<file path="src/rtl/msdap_pkg.sv">
// msdap_pkg: shared constants and types for the MSDAP output serializer.
//   DATA_W   - width of one channel result word
//   CNT_W    - width of the serial bit counter (2**CNT_W > DATA_W)
//   state_t  - serializer FSM states
//   LAST_BIT - counter value of the final serial bit in a frame
package msdap_pkg;

  localparam int DATA_W = 40;
  localparam int CNT_W  = 6;

  typedef enum logic [1:0] {
    ST_IDLE  = 2'd0,
    ST_LEAD  = 2'd1,
    ST_SHIFT = 2'd2
  } state_t;

  localparam logic [CNT_W-1:0] LAST_BIT = CNT_W'(DATA_W - 1);

endpackage

</file>
<file path="src/rtl/msdap_piso.sv">
// msdap_piso: parallel-load, LSB-first shift register with a serial output.
// Ports:
//   clk     - clock
//   reset   - synchronous active-high reset (register -> 0)
//   i_clear - synchronous flush (register -> 0)
//   i_load  - load i_data (has priority over i_shift)
//   i_shift - shift right by one, zero fill from the MSB side
//   i_data  - parallel word
//   o_sdo   - serial data out, always the current LSB
module msdap_piso
  import msdap_pkg::*;
#(
  parameter int W = DATA_W
) (
  input  logic         clk,
  input  logic         reset,
  input  logic         i_clear,
  input  logic         i_load,
  input  logic         i_shift,
  input  logic [W-1:0] i_data,
  output logic         o_sdo
);

  logic [W-1:0] r_sr;

  always_ff @(posedge clk) begin
    if (reset || i_clear) begin
      r_sr <= '0;
    end else if (i_load) begin
      r_sr <= i_data;
    end else if (i_shift) begin
      r_sr <= {1'b0, r_sr[W-1:1]};
    end
  end

  assign o_sdo = r_sr[0];

endmodule

</file>
<file path="src/rtl/msdap_out_serializer.sv">
// msdap_out_serializer: output stage of MSDAP. Accepts one left/right result
// pair per sample and shifts both out LSB first, framed by outReady.
// A frame is one lead cycle (data 0) followed by DATA_W data bits; outReady is
// low for at least one cycle between frames. A one-deep holding register takes
// a new pair while a frame is in flight; a pair arriving while it is full is
// dropped and sets the sticky overflow flag.
//
// Handshake: in_valid is a one-cycle strobe with no back-pressure. in_ready
// reports (registered) that the holding register is empty; a strobe while a
// frame is running and in_ready is low loses that word.
//
// Ports:
//   sclk        - system clock
//   reset       - synchronous active-high reset (also clears overflow)
//   clear       - synchronous flush of all data; overflow is kept
//   in_valid    - strobe: in_l/in_r hold a new result
//   in_l, in_r  - left / right result words
//   in_ready    - holding register empty
//   outReady    - frame strobe (lead cycle + DATA_W bit cycles)
//   outputL/R   - serial data, LSB first
//   overflow    - sticky: a result was dropped
//   o_dbg_state - current FSM state
module msdap_out_serializer
  import msdap_pkg::*;
#(
  parameter int DW = DATA_W,
  parameter int CW = CNT_W
) (
  input  logic          sclk,
  input  logic          reset,
  input  logic          clear,
  input  logic          in_valid,
  input  logic [DW-1:0] in_l,
  input  logic [DW-1:0] in_r,
  output logic          in_ready,
  output logic          outReady,
  output logic          outputL,
  output logic          outputR,
  output logic          overflow,
  output state_t        o_dbg_state
);

  localparam logic [CW-1:0] LAST = CW'(DW - 1);

  state_t        r_state,     w_state_nx;
  logic [CW-1:0] r_cnt,       w_cnt_nx;
  logic [DW-1:0] r_hold_l,    w_hold_l_nx;
  logic [DW-1:0] r_hold_r,    w_hold_r_nx;
  logic          r_hold_full, w_hold_full_nx;
  logic          r_in_ready;
  logic          r_out_ready, w_out_ready_nx;
  logic          r_out_l,     w_out_l_nx;
  logic          r_out_r,     w_out_r_nx;
  logic          r_overflow,  w_overflow_nx;

  logic          w_load;
  logic          w_shift;
  logic [DW-1:0] w_ld_l;
  logic [DW-1:0] w_ld_r;
  logic          w_sdo_l;
  logic          w_sdo_r;

  // The held word always goes out first; a fresh word only bypasses the
  // holding register when it is empty.
  assign w_ld_l = r_hold_full ? r_hold_l : in_l;
  assign w_ld_r = r_hold_full ? r_hold_r : in_r;

  always_comb begin
    w_state_nx     = r_state;
    w_cnt_nx       = r_cnt;
    w_hold_l_nx    = r_hold_l;
    w_hold_r_nx    = r_hold_r;
    w_hold_full_nx = r_hold_full;
    w_out_ready_nx = 1'b0;
    w_out_l_nx     = 1'b0;
    w_out_r_nx     = 1'b0;
    w_overflow_nx  = r_overflow;
    w_load         = 1'b0;
    w_shift        = 1'b0;

    if (clear) begin
      // clear beats in_valid: the incoming word is discarded silently.
      w_state_nx     = ST_IDLE;
      w_cnt_nx       = '0;
      w_hold_l_nx    = '0;
      w_hold_r_nx    = '0;
      w_hold_full_nx = 1'b0;
    end else begin
      case (r_state)
        ST_IDLE: begin
          if (r_hold_full || in_valid) begin
            w_load         = 1'b1;
            w_state_nx     = ST_LEAD;
            w_out_ready_nx = 1'b1;
            // Held word is launched; a simultaneous new word takes its slot.
            if (r_hold_full) begin
              w_hold_full_nx = in_valid;
              if (in_valid) begin
                w_hold_l_nx = in_l;
                w_hold_r_nx = in_r;
              end
            end
          end
        end

        ST_LEAD, ST_SHIFT: begin
          w_out_ready_nx = 1'b1;
          w_out_l_nx     = w_sdo_l;
          w_out_r_nx     = w_sdo_r;
          w_shift        = 1'b1;
          if (r_state == ST_LEAD) begin
            w_state_nx = ST_SHIFT;
            w_cnt_nx   = '0;
          end else if (r_cnt == LAST) begin
            // Bit DW-1 is on the pins now; drop outReady next edge.
            w_state_nx     = ST_IDLE;
            w_cnt_nx       = '0;
            w_out_ready_nx = 1'b0;
            w_out_l_nx     = 1'b0;
            w_out_r_nx     = 1'b0;
            w_shift        = 1'b0;
          end else begin
            w_cnt_nx = r_cnt + 1'b1;
          end

          if (in_valid) begin
            if (!r_hold_full) begin
              w_hold_l_nx    = in_l;
              w_hold_r_nx    = in_r;
              w_hold_full_nx = 1'b1;
            end else begin
              w_overflow_nx = 1'b1;
            end
          end
        end

        default: begin
          w_state_nx = ST_IDLE;
          w_cnt_nx   = '0;
        end
      endcase
    end
  end

  always_ff @(posedge sclk) begin
    if (reset) begin
      r_state     <= ST_IDLE;
      r_cnt       <= '0;
      r_hold_l    <= '0;
      r_hold_r    <= '0;
      r_hold_full <= 1'b0;
      r_in_ready  <= 1'b1;
      r_out_ready <= 1'b0;
      r_out_l     <= 1'b0;
      r_out_r     <= 1'b0;
      r_overflow  <= 1'b0;
    end else begin
      r_state     <= w_state_nx;
      r_cnt       <= w_cnt_nx;
      r_hold_l    <= w_hold_l_nx;
      r_hold_r    <= w_hold_r_nx;
      r_hold_full <= w_hold_full_nx;
      r_in_ready  <= !w_hold_full_nx;
      r_out_ready <= w_out_ready_nx;
      r_out_l     <= w_out_l_nx;
      r_out_r     <= w_out_r_nx;
      r_overflow  <= w_overflow_nx;
    end
  end

  msdap_piso #(.W(DW)) u_piso_l (
    .clk     (sclk),
    .reset   (reset),
    .i_clear (clear),
    .i_load  (w_load),
    .i_shift (w_shift),
    .i_data  (w_ld_l),
    .o_sdo   (w_sdo_l)
  );

  msdap_piso #(.W(DW)) u_piso_r (
    .clk     (sclk),
    .reset   (reset),
    .i_clear (clear),
    .i_load  (w_load),
    .i_shift (w_shift),
    .i_data  (w_ld_r),
    .o_sdo   (w_sdo_r)
  );

  assign in_ready    = r_in_ready;
  assign outReady    = r_out_ready;
  assign outputL     = r_out_l;
  assign outputR     = r_out_r;
  assign overflow    = r_overflow;
  assign o_dbg_state = r_state;

endmodule

</file>
<file path="config.mk">
export PLATFORM = asap7
export DESIGN_NAME = msdap_out_serializer
export DESIGN_NICKNAME = d
export VERILOG_FILES = /design/src/rtl/msdap_pkg.sv /design/src/rtl/msdap_piso.sv /design/src/rtl/msdap_out_serializer.sv
export SDC_FILE = /design/constraint.sdc
export NUM_CORES = 1
export LEC_CHECK = 0
export ABC_CLOCK_PERIOD_IN_PS = 350
export BUFFER_PORTS_ARGS = -buffer_cell BUFx2_ASAP7_75t_R
export CAP_MARGIN = 10
export CORE_MARGIN = 1.5
export CORE_UTILIZATION = 30
export CORNER = TC
export CTS_BUF_LIST = BUFx8_ASAP7_75t_R
export DETAILED_ROUTE_END_ITERATION = 12
export PLACE_DENSITY = 0.56
export SLEW_MARGIN = 10
export SYNTH_ARGS = -nofsm -noshare
export SYNTH_HDL_FRONTEND = slang
export SYNTH_SLANG_ARGS = --single-unit
</file>
<file path="constraint.sdc">
# times in ps, capacitances in fF
create_clock -name sclk -period 350 [get_ports sclk]
set_clock_uncertainty 5 [all_clocks]
set_input_delay 70 -clock sclk [delete_from_list [all_inputs] [get_ports sclk]]
set_output_delay 70 -clock sclk [all_outputs]
set_load 2 [all_outputs]
</file>
# Word-level counts from Yosys, hierarchy flattened

Index checks and enable logic that the tools add are counted.

Output and inout port bits: 7
Logic and storage cells: 75
Register bits after elaboration: 174
Input bits: 84

Add/sub/neg operators: 1
Reduce and logical (&&, ||, !) cells: 12
Multiplexer cells: 40
Bitwise logic cells: 2
Equal/unequal tests: 8

Operators with widths:

| kind                | count |
|---|---|
| $mux 40             | 14 |
| $pmux 40 s2         | 2 |
| $mux 1              | 15 |
| $mux 6              | 2 |
| $pmux 6 s2          | 1 |
| $ne 2x2->1 const B  | 4 |
| $add 6x1->6 const B | 1 |
| $eq 6x6->1 const B  | 1 |
| $mux 2              | 3 |
| $reduce_and 5->1    | 1 |
| $pmux 1 s2          | 2 |
| $pmux 2 s2          | 1 |
| $reduce_and 4->1    | 1 |
| $reduce_bool 2->1   | 2 |
| $reduce_or 2->1     | 2 |
| $ne 3x3->1 const B  | 1 |
| $reduce_or 3->1     | 1 |
| $eq 2x1->1 const B  | 1 |
| $eq 2x2->1 const B  | 1 |
| $logic_not 2->1     | 1 |
| $logic_or 1x1->1    | 2 |
| $not 1->1           | 2 |
| $reduce_and 2->1    | 1 |
| $logic_not 1->1     | 1 |

# Depth between registers and ports, before layout

Gate-level depths: netlist of run 1.

Depth in word-level cells: 7
Gate-level depth with buffers: 8
Depth with buffers taken out: 4

# Modules after synthesis

From an unflattened synthesis of run 1, not the netlist that was laid out.

Cells, all modules: 1,014
Area total of the unflattened synthesis: 128.479 um^2

Modules (own cells, without submodules):

| module               | area each (um^2) | cells each | times used | seq. area each (um^2) |
|---|---|---|---|---|
| msdap_out_serializer | 72.725           | 612        | 1          | 27.410 |
| msdap_piso           | 27.877           | 201        | 2          | 11.664 |

# Worst setup path before layout of run 1

No wires, ideal clock.

Kind: reg-to-reg
Start point: register r_cnt[0]
End point: register u_piso_l.r_sr[19]
Setup slack: 60.6 ps
Setup time: 20.4 ps
Period minus slack after synthesis: 289.4 ps
Cell stages (with the launch flop): 7
Required time: 324.6 ps
Arrival: 264.0 ps
Buffers on the path: 2
Cell sequence: DFFHQNx1 > OR4x1 > OR3x2 > AOI21x1 > BUFx6f > BUFx6f > AO32x1

Longest elaborated chain between the ends: 6

Ends and longest elaborated chain:

| what                        | RTL line                    | source |
|---|---|---|
| start: declaration          | msdap_out_serializer.sv:46  | `logic [CW-1:0] r_cnt, w_cnt_nx;` |
| start signal: assignment    | msdap_out_serializer.sv:159 | `r_cnt <= w_cnt_nx;` |
| $eq 6x6->1                  | msdap_out_serializer.sv:114 | `end else if (r_cnt == LAST) begin` |
| $mux 1                      | msdap_out_serializer.sv:114 |  |
| $mux 1                      | msdap_out_serializer.sv:111 | `if (r_state == ST_LEAD) begin` |
| $mux 1                      | msdap_out_serializer.sv:89  | `case (r_state)` |
| $mux 1                      | msdap_out_serializer.sv:81  | `if (clear) begin` |
| $reduce_bool 2->1 (no line) | n/a                         |  |
| end signal: assignment      | msdap_piso.sv:30            | `r_sr <= i_data;` |
| end signal: assignment      | msdap_piso.sv:32            | `r_sr <= {1'b0, r_sr[W-1:1]};` |
| end: declaration            | msdap_piso.sv:24            | `logic [W-1:0] r_sr;` |

Every way passes these cells.
A chain may end at the register's enable or synchronous reset.

# Worst setup path after layout of run 1

Start point: register r_state[1], in the netlist o_dbg_state[1]
End point: register r_hold_r[32]

Longest elaborated chain between the ends: 4
Elaborated cells between the ends (all ways): 11
Those cells by class: eq/ne: 6; mux: 1; reduce/logical: 4

Ends and longest elaborated chain:

| what                                                      | RTL line                    | source |
|---|---|---|
| start: declaration                                        | msdap_out_serializer.sv:45  | `state_t r_state, w_state_nx;` |
| start signal: assignment                                  | msdap_out_serializer.sv:158 | `r_state <= w_state_nx;` |
| $eq 2x1->1 or $eq 2x2->1 (tied branches)                  | msdap_out_serializer.sv:89  |  |
| $reduce_or 2->1                                           | msdap_out_serializer.sv:89  |  |
| $ne 2x2->1 (no line) or $reduce_bool 2->1 (tied branches) | n/a                         |  |
| $reduce_and 5->1 (no line)                                | n/a                         |  |
| end signal: assignment                                    | msdap_out_serializer.sv:161 | `r_hold_r <= w_hold_r_nx;` |
| end: declaration                                          | msdap_out_serializer.sv:48  | `logic [DW-1:0] r_hold_r, w_hold_r_nx;` |

Parallel ways exist; a longest one is shown, timed or not.

==> run_results.csv, run 1 <==
group,metric,value,unit
outcome,outcome,"complete, no violations",
clocking,cts_tree,"built",
drt,num_vias,7944,
place,pre_cts_ws,32.80,ps
place,place.port_buffers,90,
logic_synthesis,synth_cell_types,26,
pwr,power_leakage,114.0,nW
global_route,grt_use_m4,2.495,%
global_route,grt_busiest_layer,"M2",
timing,finalCriticalPeriod,339.4,ps
global_route,m3_usage,8.850,%
cells_and_area,area_delta_synth_final,10.10,%
drt,drtIter0Drc,268,
drt,remaining_drc_errors,0,
cells_and_area,diodes,0,
worst_setup_path,endpoint_kind,"flip-flop",
global_route,grtUsagem2,12.50,%
logic_synthesis,synth.largest_area_cell,"DFFHQNx1",
job,drv_cap,0,
clocking,cts_setup_buffers,0,
place,dp.cells,1127,
worst_setup_path,timing.rr.start,"o_dbg_state[1]",
floorplan,placementRows,73,
clocking,post_cts_resized,0,
clocking,clkSinkCount,174,
pwr,p_per_area,9021,nW/um2
clocking,clock_latency,67,ps
pwr,clkPwrFrac,37.1,%
logic_synthesis,synthFlopType,"DFFHQNx1",
worst_setup_path,reg2reg_to,"r_hold_r[32]",
worst_hold_path,holdPathEnd,"o_dbg_state[0]",
timing,worst_pin_slew,209.0,ps
drt,avgRoutedWirePerCell,1.939,um
worst_setup_path,reg2reg_depth,5,
clocking,htreeDepth,4,
place,hpwl,1.474,mm
cells_and_area,drive_gt1_share,31.69,%
pwr,p_int,862.9,uW
cells_and_area,fin_cells,1159,
timing,max_slew_margin,34.68,%
worst_setup_path,crit_required,399,ps
global_route,grt_pass1_vias,7371,
floorplan,die_area,528.8,um2
drt,firstDrtPassIters,4,
logic_synthesis,ys_warn_count,1,
timing,holdWs,12.91,ps
timing,setup_viol,0,
pwr,pwr-share-seq,51.9,%
clocking,cts_root_buf,"BUFx8",
timing,rsz0062_at_grt,"false",
worst_setup_path,path_class,"reg -> reg",
place,place_congestion,0.5180,
logic_synthesis,synth.area.top_cells,"DFFHQNx1 (42%), NAND2x1 (12%), OA211x2 (8.0%)",
logic_synthesis,avgSynthCellArea,0.1259,um2
floorplan,coreArea,393.8,um2
global_route,overflow,0,
floorplan,die_w,23.00,um
logic_synthesis,mappedNetlistArea,120.0,um2
logic_synthesis,post-synth-top-area-fraction,42.30,%
logic_synthesis,synth_seq_cells,174,
timing,fin_setup_tns,0,ps
worst_hold_path,min_from,"reset",
global_route,grt_first_pass_wirelength,3.630,mm
pwr,p_sw_share,27.56,%
worst_setup_path,worstPathMaxFanout,54,
worst_setup_path,worstSetupStartpointType,"flip-flop",
worst_setup_path,cp.arrival,389,ps
logic_synthesis,synthCells,953,
clocking,path_clk_slew,21,ps
logic_synthesis,ys_async_sr_fraction,0,%
floorplan,initial_core_util,30.46,%
drt,routed_wl,2.247,mm
timing,fin_ws,10.64,ps
timing,fin_crit_sh,96.96,%
clocking,numCtsBuffers,17,
timing,hold_viol,0,
logic_synthesis,ys_seq_area_share,42.30,%
pwr,switchingPower,328.4,uW
cells_and_area,fin_nets,1084,
timing,fmax,2947,MHz
pwr,peakVddDrop,3.261,mV
worst_hold_path,hold_path_depth,2,
global_route,grtUsageTotal,5.209,%
worst_setup_path,reg2reg_slack,11,ps
drt,ant_nets,0,
logic_synthesis,synthTopCellsByCount,"DFFHQNx1 (174), NAND2x1 (163), INVx1 (93)",
pwr,comb_power_share,11.0,%
floorplan,io_pins,91,
drt,via_per_inst,6.854,
global_route,grt_start_max_net_pins,79,
clocking,hold_buffers,0,
timing,maxSlewViolCount,0,
logic_synthesis,synth.net_count,1037,
logic_synthesis,synth.most_common_cell,"DFFHQNx1",
clocking,clockBufferDepth,2,
floorplan,die_h,23.00,um
worst_hold_path,hold_path.class,"in -> reg",
## worst max-delay path by stage
stage / from / to / slack (ps)
finish: o_dbg_state[1] / r_hold_r[32] / 11
detailed placement: o_dbg_state[1] / r_hold_r[32] / 33
CTS: o_dbg_state[1] / r_hold_r[32] / 28
global placement: o_dbg_state[1] / r_hold_r[32] / 37
floorplan: r_cnt[0] / u_piso_l.r_sr[19] / 61
global route: o_dbg_state[1] / r_hold_r[31] / 3
## cell families after synthesis
| kind of cell | after synthesis | synth area share, % |
|---|---|---|
| xor+xnor | 3 | 0.4011 |
| flops | 174 | 42.30 |
| buf+inv | 175 | 8.837 |
| compound gates | 256 | 23.19 |
| simple gates | 345 | 25.27 |
## flip-flops by register name, indices dropped and copies added, names as in the netlist
name,count
outputL,1
u_piso_l.r_sr,40
r_hold_full,1
o_dbg_state,2
u_piso_r.r_sr,40
outReady,1
overflow,1
r_hold_l,40
r_cnt,6
outputR,1
r_hold_r,40
in_ready,1
## power groups by stage
stage / combinational [mW] / clock [mW] / sequential, mW
2_1_floorplan: 0.105 / 0 / 0.641
3_3_place_gp: 0.132 / 0 / 0.642
3_5_place_dp: 0.132 / 0 / 0.642
4_1_cts: 0.133 / 0.453 / 0.619
5_1_grt: 0.140 / 0.471 / 0.618
6_report: 0.131 / 0.442 / 0.618
## worst max-delay path: stages, from the launching register on
cell	delay [ps]
DFFHQNx1	81
BUFx3	36
XOR2x2	35
AO211x2	39
BUFx6f	35
OA211x2	50
## through the flow
stage	area (um2)	total power, mW	utilization [%]
finish	132.1	1.191	33.54
global route	132.1	1.230	33.54
CTS	132.1	1.205	33.54
detailed placement	126.9	0.7740	32.22
global placement	126.9	0.7739	32.22
floorplan	120.0	0.7460	-
## layout by cell type (no fill, tap or decap), types with 2 or more instances in the layout
cell / synthesis / final
AND2x2: 4 / 4
AND3x1: 5 / 5
AND4x1: 4 / 4
AO211x2: 2 / 2
AO21x1: 79 / 79
AO32x1: 78 / 78
AOI21x1: 4 / 4
BUFx10: 0 / 2
BUFx2: 70 / 90
BUFx3: 4 / 7
BUFx6f: 5 / 11
BUFx8: 0 / 17
CKINVDCx5p33: 0 / 2
DFFHQNx1: 174 / 173
INVx1: 93 / 93
INVx2: 0 / 2
INVx4: 0 / 2
INVx5: 0 / 5
INVx8: 0 / 2
NAND2x1: 163 / 163
NOR2x1: 83 / 83
OA211x2: 82 / 82
OA21x2: 5 / 5
OAI21x1: 5 / 5
OR2x2: 79 / 79
OR3x1: 3 / 3
XOR2x2: 3 / 3
## area by class of cell
cell class | count | area, um2
Clock buffer | 17 | 2.974
Clock inverter | 15 | 2.202
Fill cell | 1866 | 261.7
Inverter | 93 | 4.068
Multi-Input combinational cell | 604 | 58.61
Sequential cell | 174 | 50.77
Tap cell | 146 | 4.257
Timing Repair Buffer | 110 | 9.185
## metal layers
metal,up-vias,wire length (um)
M5,0,101
M6,0,0
M7,-,0
M4,74,174
M3,302,963
M2,4259,1008
M1,3309,-
Power figures use the tool's default switching activity.
==> run 2, diff against run 1 <==
- CELL_PAD_IN_SITES_DETAIL_PLACEMENT: not set -> 1
- CELL_PAD_IN_SITES_GLOBAL_PLACEMENT: not set -> 1
- PLACE_DENSITY: 0.56 -> 0.65
==> run 2 against run 1 <==
Effect of this change: register-to-register slack worse by 5 ps; clock power is 3% lower; cell count barely moved.
==> run_results.csv, run 2 (synthesized netlist as in run 1, its figures left out) <==
group,metric,value,unit
outcome,outcome,"complete, no violations",
global_route,grt_start_max_net_pins,162,
worst_setup_path,crit_required,398,ps
global_route,overflow,0,
drt,avgRoutedWirePerCell,2.057,um
cells_and_area,seq_area,50.78,um2
worst_hold_path,hold_path_depth,2,
timing,fin_crit_sh,98.40,%
timing,rsz0062_at_grt,"false",
place,place_congestion,0.5247,
clocking,path_clk_slew,18,ps
clocking,hold_buffers,0,
timing,fin_ws,5.586,ps
drt,ant_nets,0,
timing,hold_viol,0,
floorplan,io_pins,91,
cells_and_area,mostFrequentLayoutCells,"DFFHQNx1 (172), NAND2x1 (160), INVx1 (93), BUFx2 (90), NOR2x1 (83)",
timing,finalCriticalPeriod,344.4,ps
cells_and_area,area_delta_synth_final,10.20,%
worst_setup_path,reg2reg_to,"r_hold_r[11]",
cells_and_area,final.fill_count,2193,
pwr,power_leakage,114.9,nW
cells_and_area,fin_cells,1160,
place,hpwl,1.505,mm
floorplan,die_h,23.00,um
worst_setup_path,crit_start,"o_dbg_state[1]",
clocking,cts_root_buf,"BUFx8",
cells_and_area,fin_nets,1085,
floorplan,die_w,23.00,um
drt,firstDrtPassIters,4,
floorplan,die_area,528.8,um2
worst_setup_path,worstPathMaxFanout,74,
job,drv_cap,0,
floorplan,placementRows,73,
place,pre_cts_ws,31.01,ps
worst_setup_path,endpoint_kind,"flip-flop",
worst_hold_path,hold_path.class,"in -> reg",
clocking,clkSinkCount,174,
clocking,clock_latency,69,ps
timing,setup_viol,0,
timing,fmax,2903,MHz
worst_setup_path,cp.arrival,393,ps
drt,remaining_drc_errors,0,
clocking,numCtsBuffers,17,
timing,maxSlewViolCount,0,
drt,num_vias,7899,
worst_setup_path,reg2reg_depth,5,
cells_and_area,layout_commonest_cell,"DFFHQNx1",
worst_setup_path,reg2reg_slack,6,ps
pwr,peakVddDrop,3.276,mV
cells_and_area,diodes,0,
place,dpl_cell_area,126.7,um2
timing,fin_setup_tns,0,ps
drt,routed_wl,2.386,mm
worst_hold_path,holdPathEnd,"o_dbg_state[0]",
worst_hold_path,min_from,"reset",
floorplan,initial_core_util,30.46,%
place,dp.cells,1123,
timing,worst_pin_slew,228.3,ps
place,place.port_buffers,90,
cells_and_area,drive_gt1_share,32.15,%
clocking,htreeDepth,4,
clocking,clockBufferDepth,2,
drt,via_per_inst,6.809,
clocking,cts_tree,"built",
global_route,grt_first_pass_wirelength,3.859,mm
timing,max_slew_margin,28.64,%
global_route,grt_pass1_vias,7827,
global_route,grtUsageTotal,5.572,%
drt,drtIter0Drc,250,
cells_and_area,multi_input_area,58.79,um2
floorplan,coreArea,393.8,um2
worst_setup_path,path_class,"reg -> reg",
worst_setup_path,timing.rr.start,"o_dbg_state[1]",
pwr,p_per_area,8942,nW/um2
cells_and_area,design_area,132.2,um2
worst_setup_path,worstSetupStartpointType,"flip-flop",
==> run 2: changes by cell type in the layout (fill, tap and decap cells not counted), moves of 3 or more <==
cell,before,now
NAND2x2,0,3
INVx3,0,6
BUFx6f,11,6
BUFx3,7,11
INVx5,5,2
NAND2x1,163,160
==> run 2: per-layer routing <==
layer	routed length, um	up-vias	share of wire, %	track usage (%)
M2	1057	4292	44	12.88
M1	-	3311	-	-
M3	1081	229	45	10.25
M5	94	0	3.9	1.779
M7	0	-	0	0
M6	0	0	0	0
M4	152	67	6.4	2.474
==> run 2: metrics by stage <==
| step | hold slack (ps) | utilization (%) | power, mW |
|---|---|---|---|
| floorplan | 52.10 | - | 0.7460 |
| global placement | 53.30 | 32.18 | 0.7749 |
| detailed placement | 53.39 | 32.18 | 0.7757 |
| CTS | 9.733 | 33.39 | 1.192 |
| global route | 5.106 | 33.57 | 1.220 |
| finish | 12.48 | 33.57 | 1.182 |
==> run 2: timing repair <==
action | 4_1_cts | 5_1_grt
endpoints found under the hold margin | 0 | 0
setup buffers | 0 | 5
endpoints found under the setup margin | 0 | 18
resized for setup | 0 | 5
==> run 2: final cells by class <==
type | count | share of cell area [%]
Multi-Input combinational cell | 604 | 44.47
Inverter | 93 | 3.077
Tap cell | 146 | 3.221
Sequential cell | 174 | 38.42
Timing Repair Buffer | 111 | 7.192
Clock inverter | 15 | 1.368
Clock buffer | 17 | 2.250
==> run 2: critical path, cell delays in order, from the launching register on <==
cell	delay [ps]
DFFHQNx1	66
BUFx3	33
XOR2x2	37
AO211x2	39
BUFx12f	27
OA211x2	55
==> run 2: worst max path at each step <==
stage | to | slack, ps | cells after the start
after global routing | u_piso_l.r_sr[13] | 6 | 5
after detailed placement | r_hold_r[15] | 31 | 5
after floorplan | u_piso_l.r_sr[19] | 61 | 6
final | r_hold_r[11] | 6 | 5
after CTS | r_hold_r[15] | 32 | 6
after global placement | r_hold_r[31] | 34 | 5
==> run 2: report_power, final <==
group          internal (mW)  switching, mW  leakage, nW  total, mW
logic                 0.0662         0.0686         70.8      0.135
clock network          0.188          0.241         5.71      0.428
registers              0.608         0.0107         38.4      0.619
==> run 3, diff against run 2 <==
- ABC_AREA: not set -> 1
- TNS_END_PERCENT: not set -> 5
==> run 3 against run 2 <==
Effect of this change: synthesized cell count increased by 46%; design area rose by 31%; synthesized area is 33% higher; non-clock buffer count grew 9; wire length rose by 34%; die area increased by 28%; critical path type unchanged; register-to-register slack gained 16 ps.
==> run_results.csv, run 3 <==
group,metric,value,unit
worst_hold_path,min_from,"reset",
drt,firstDrtPassIters,4,
timing,fmax,3041,MHz
floorplan,die_w,26.04,um
floorplan,io_pins,91,
floorplan,die_h,26.04,um
worst_setup_path,worstPathMaxFanout,104,
drt,ant_nets,0,
worst_setup_path,timing.rr.start,"o_dbg_state[1]",
floorplan,coreArea,521.7,um2
timing,max_slew_margin,41.48,%
drt,drtIter0Drc,120,
drt,via_per_inst,6.686,
timing,fin_setup_tns,0,ps
global_route,grt_busiest_layer,"M2",
worst_setup_path,worstPathCellList,"INVx2 > NOR2x1 > NOR2x1 > BUFx24 > NAND2x1 > OA21x2 > AOI21x1",
timing,hold_viol,0,
worst_setup_path,crit_required,399,ps
global_route,grtUsagem2,13.05,%
worst_setup_path,reg2reg_to,"r_hold_l[26]",
global_route,grtUsageTotal,5.990,%
logic_synthesis,synthFlopType,"DFFHQNx1",
cells_and_area,layout_commonest_cell,"NOR2x1",
worst_hold_path,hold_path_depth,2,
pwr,pwr-share-seq,45.5,%
cells_and_area,multi_input_area,92.69,um2
cells_and_area,final.fill_count,3055,
timing,fin_crit_sh,93.95,%
logic_synthesis,mappedNetlistArea,159.3,um2
worst_hold_path,hold_path.class,"in -> reg",
logic_synthesis,synthTopCellsByCount,"NOR2x1 (252), OAI21x1 (242), INVx1 (179)",
place,hpwl,2.199,mm
worst_setup_path,critPathTopFamily,"flip-flops",
logic_synthesis,synth.most_common_cell,"NOR2x1",
logic_synthesis,ys_warn_count,1,
global_route,grt_use_m4,2.001,%
worst_setup_path,path_class,"reg -> reg",
logic_synthesis,synth.net_count,1474,
drt,num_vias,10750,
global_route,grt_first_pass_wirelength,5.256,mm
global_route,grt_start_max_net_pins,105,
worst_setup_path,endpoint_kind,"flip-flop",
logic_synthesis,synth_seq_cells,174,
logic_synthesis,post-synth-top-area-fraction,31.86,%
clocking,clockBufferDepth,2,
worst_setup_path,cp_num_buf_inv,2,
logic_synthesis,synth.area.top_cells,"DFFHQNx1 (32%), OAI21x1 (18%), NOR2x1 (14%)",
logic_synthesis,synthCells,1390,
logic_synthesis,ys_async_sr_fraction,0,%
drt,routed_wl,3.199,mm
timing,rsz0062_at_grt,"false",
global_route,overflow,0,
pwr,switchingPower,441.4,uW
worst_setup_path,slowest_stage,"DFFHQNx2",
drt,avgRoutedWirePerCell,1.991,um
timing,setup_viol,0,
worst_setup_path,cp.arrival,377,ps
pwr,p_int,917.8,uW
logic_synthesis,avgSynthCellArea,0.1146,um2
worst_setup_path,reg2reg_depth,7,
timing,maxSlewViolCount,0,
place,place_congestion,0.5406,
floorplan,placementRows,84,
clocking,htreeDepth,4,
clocking,clkSinkCount,174,
worst_setup_path,worstSetupStartpointType,"flip-flop",
floorplan,die_area,678.1,um2
clocking,cts_setup_buffers,0,
cells_and_area,fin_util,33.23,%
cells_and_area,diodes,0,
pwr,p_per_area,7840,nW/um2
pwr,power_leakage,144.8,nW
worst_setup_path,slowest_delay,77,ps
logic_synthesis,synth_cell_types,23,
pwr,p_sw_share,32.47,%
logic_synthesis,ys_seq_area_share,31.86,%
worst_setup_path,worst_path_most_repeated_cell,"NOR2x1",
clocking,cts_root_buf,"BUFx8",
cells_and_area,fin_nets,1510,
timing,worst_pin_slew,187.3,ps
timing,finalCriticalPeriod,328.8,ps
cells_and_area,area_delta_synth_final,8.861,%
pwr,peakVddDrop,2.377,mV
clocking,path_clk_slew,20,ps
clocking,clock_latency,68,ps
worst_hold_path,holdPathEnd,"overflow",
cells_and_area,seq_area,50.75,um2
global_route,grt_pass1_vias,10870,
clocking,cts_tree,"built",
global_route,m3_usage,12.07,%
clocking,numCtsBuffers,17,
job,drv_cap,0,
outcome,outcome,"complete, no violations",
cells_and_area,mostFrequentLayoutCells,"NOR2x1 (252), OAI21x1 (242), INVx1 (180), DFFHQNx1 (173), NAND2x1 (168)",
pwr,comb_power_share,22.2,%
logic_synthesis,synth.largest_area_cell,"DFFHQNx1",
cells_and_area,drive_gt1_share,16.75,%
clocking,post_cts_resized,0,
pwr,clkPwrFrac,32.2,%
worst_setup_path,reg2reg_slack,21,ps
floorplan,initial_core_util,30.53,%
clocking,hold_buffers,0,
place,place.port_buffers,90,
drt,remaining_drc_errors,0,
==> run 3: cell types whose count changed after synthesis, sizes merged, moves of 5 or more <==
cell and change:
AND3 -6, AO21 +7, AO32 -78, AOI21 +83
BUF +21, INV +89, NAND2 +5, NOR2 +170
OA21 +75, OA211 -81, OAI21 +237, OR2 -79
==> run 3: final cells by class <==
cell class	count	share of cell area, %
timing repair buffer	120	7.013
inverter	182	4.659
tap	168	2.825
sequential	174	29.27
multi-input combinational	931	53.46
clock buffer	17	1.715
clock inverter	15	1.060
==> run 3: worst max-delay path by stage <==
stage / startpoint / endpoint / slack [ps] / cells past startpoint
finish: o_dbg_state[1] / r_hold_l[26] / 21 / 7
global route: o_dbg_state[0] / u_piso_r.r_sr[12] / 4 / 7
CTS: o_dbg_state[1] / r_hold_l[7] / 45 / 7
detailed placement: in_valid / u_piso_l.r_sr[9] / 34 / 10
global placement: in_valid / u_piso_l.r_sr[8] / 39 / 10
floorplan: r_cnt[0] / u_piso_l.r_sr[29] / 62 / 8
==> run 3: power by group through the flow <==
stage / sequential (mW) / combinational (mW) / clock [mW]
global placement: 0.642 / 0.301 / 0
CTS: 0.619 / 0.306 / 0.450
floorplan: 0.641 / 0.252 / 0
detailed placement: 0.642 / 0.304 / 0
global route: 0.619 / 0.321 / 0.471
finish: 0.619 / 0.302 / 0.438
==> run 3: cell families after synthesis <==
kind of cell / share of synthesized area [%]
AOI/OAI and AO/OA: 34.25
xor gates and xnor gates: 0.1007
and+or+nand+nor: 23.84
buffers and inverters: 9.951
DFF: 31.86
==> run 3: metrics by stage <==
step	cells	hold WS (ps)	total power, mW	area, um2	setup slack (ps)
floorplan	1390	45.18	0.8927	159.3	62.06
global placement	1575	47.21	0.9432	168.6	38.54
detailed placement	1575	47.85	0.9463	168.6	34.14
CTS	1607	8.566	1.374	173.4	45.44
global route	1607	6.204	1.410	173.4	3.634
finish	1607	14.48	1.359	173.4	21.17
==> run 3: routing by layer <==
metal / part of all wire (%) / routed length (um) / vias up
M6: 0 / 0 / 0
M2: 43 / 1361 / 5956
M1: - / - / 4481
M7: 0 / 0 / -
M5: 3.8 / 120 / 2
M3: 49 / 1564 / 229
M4: 4.8 / 152 / 77
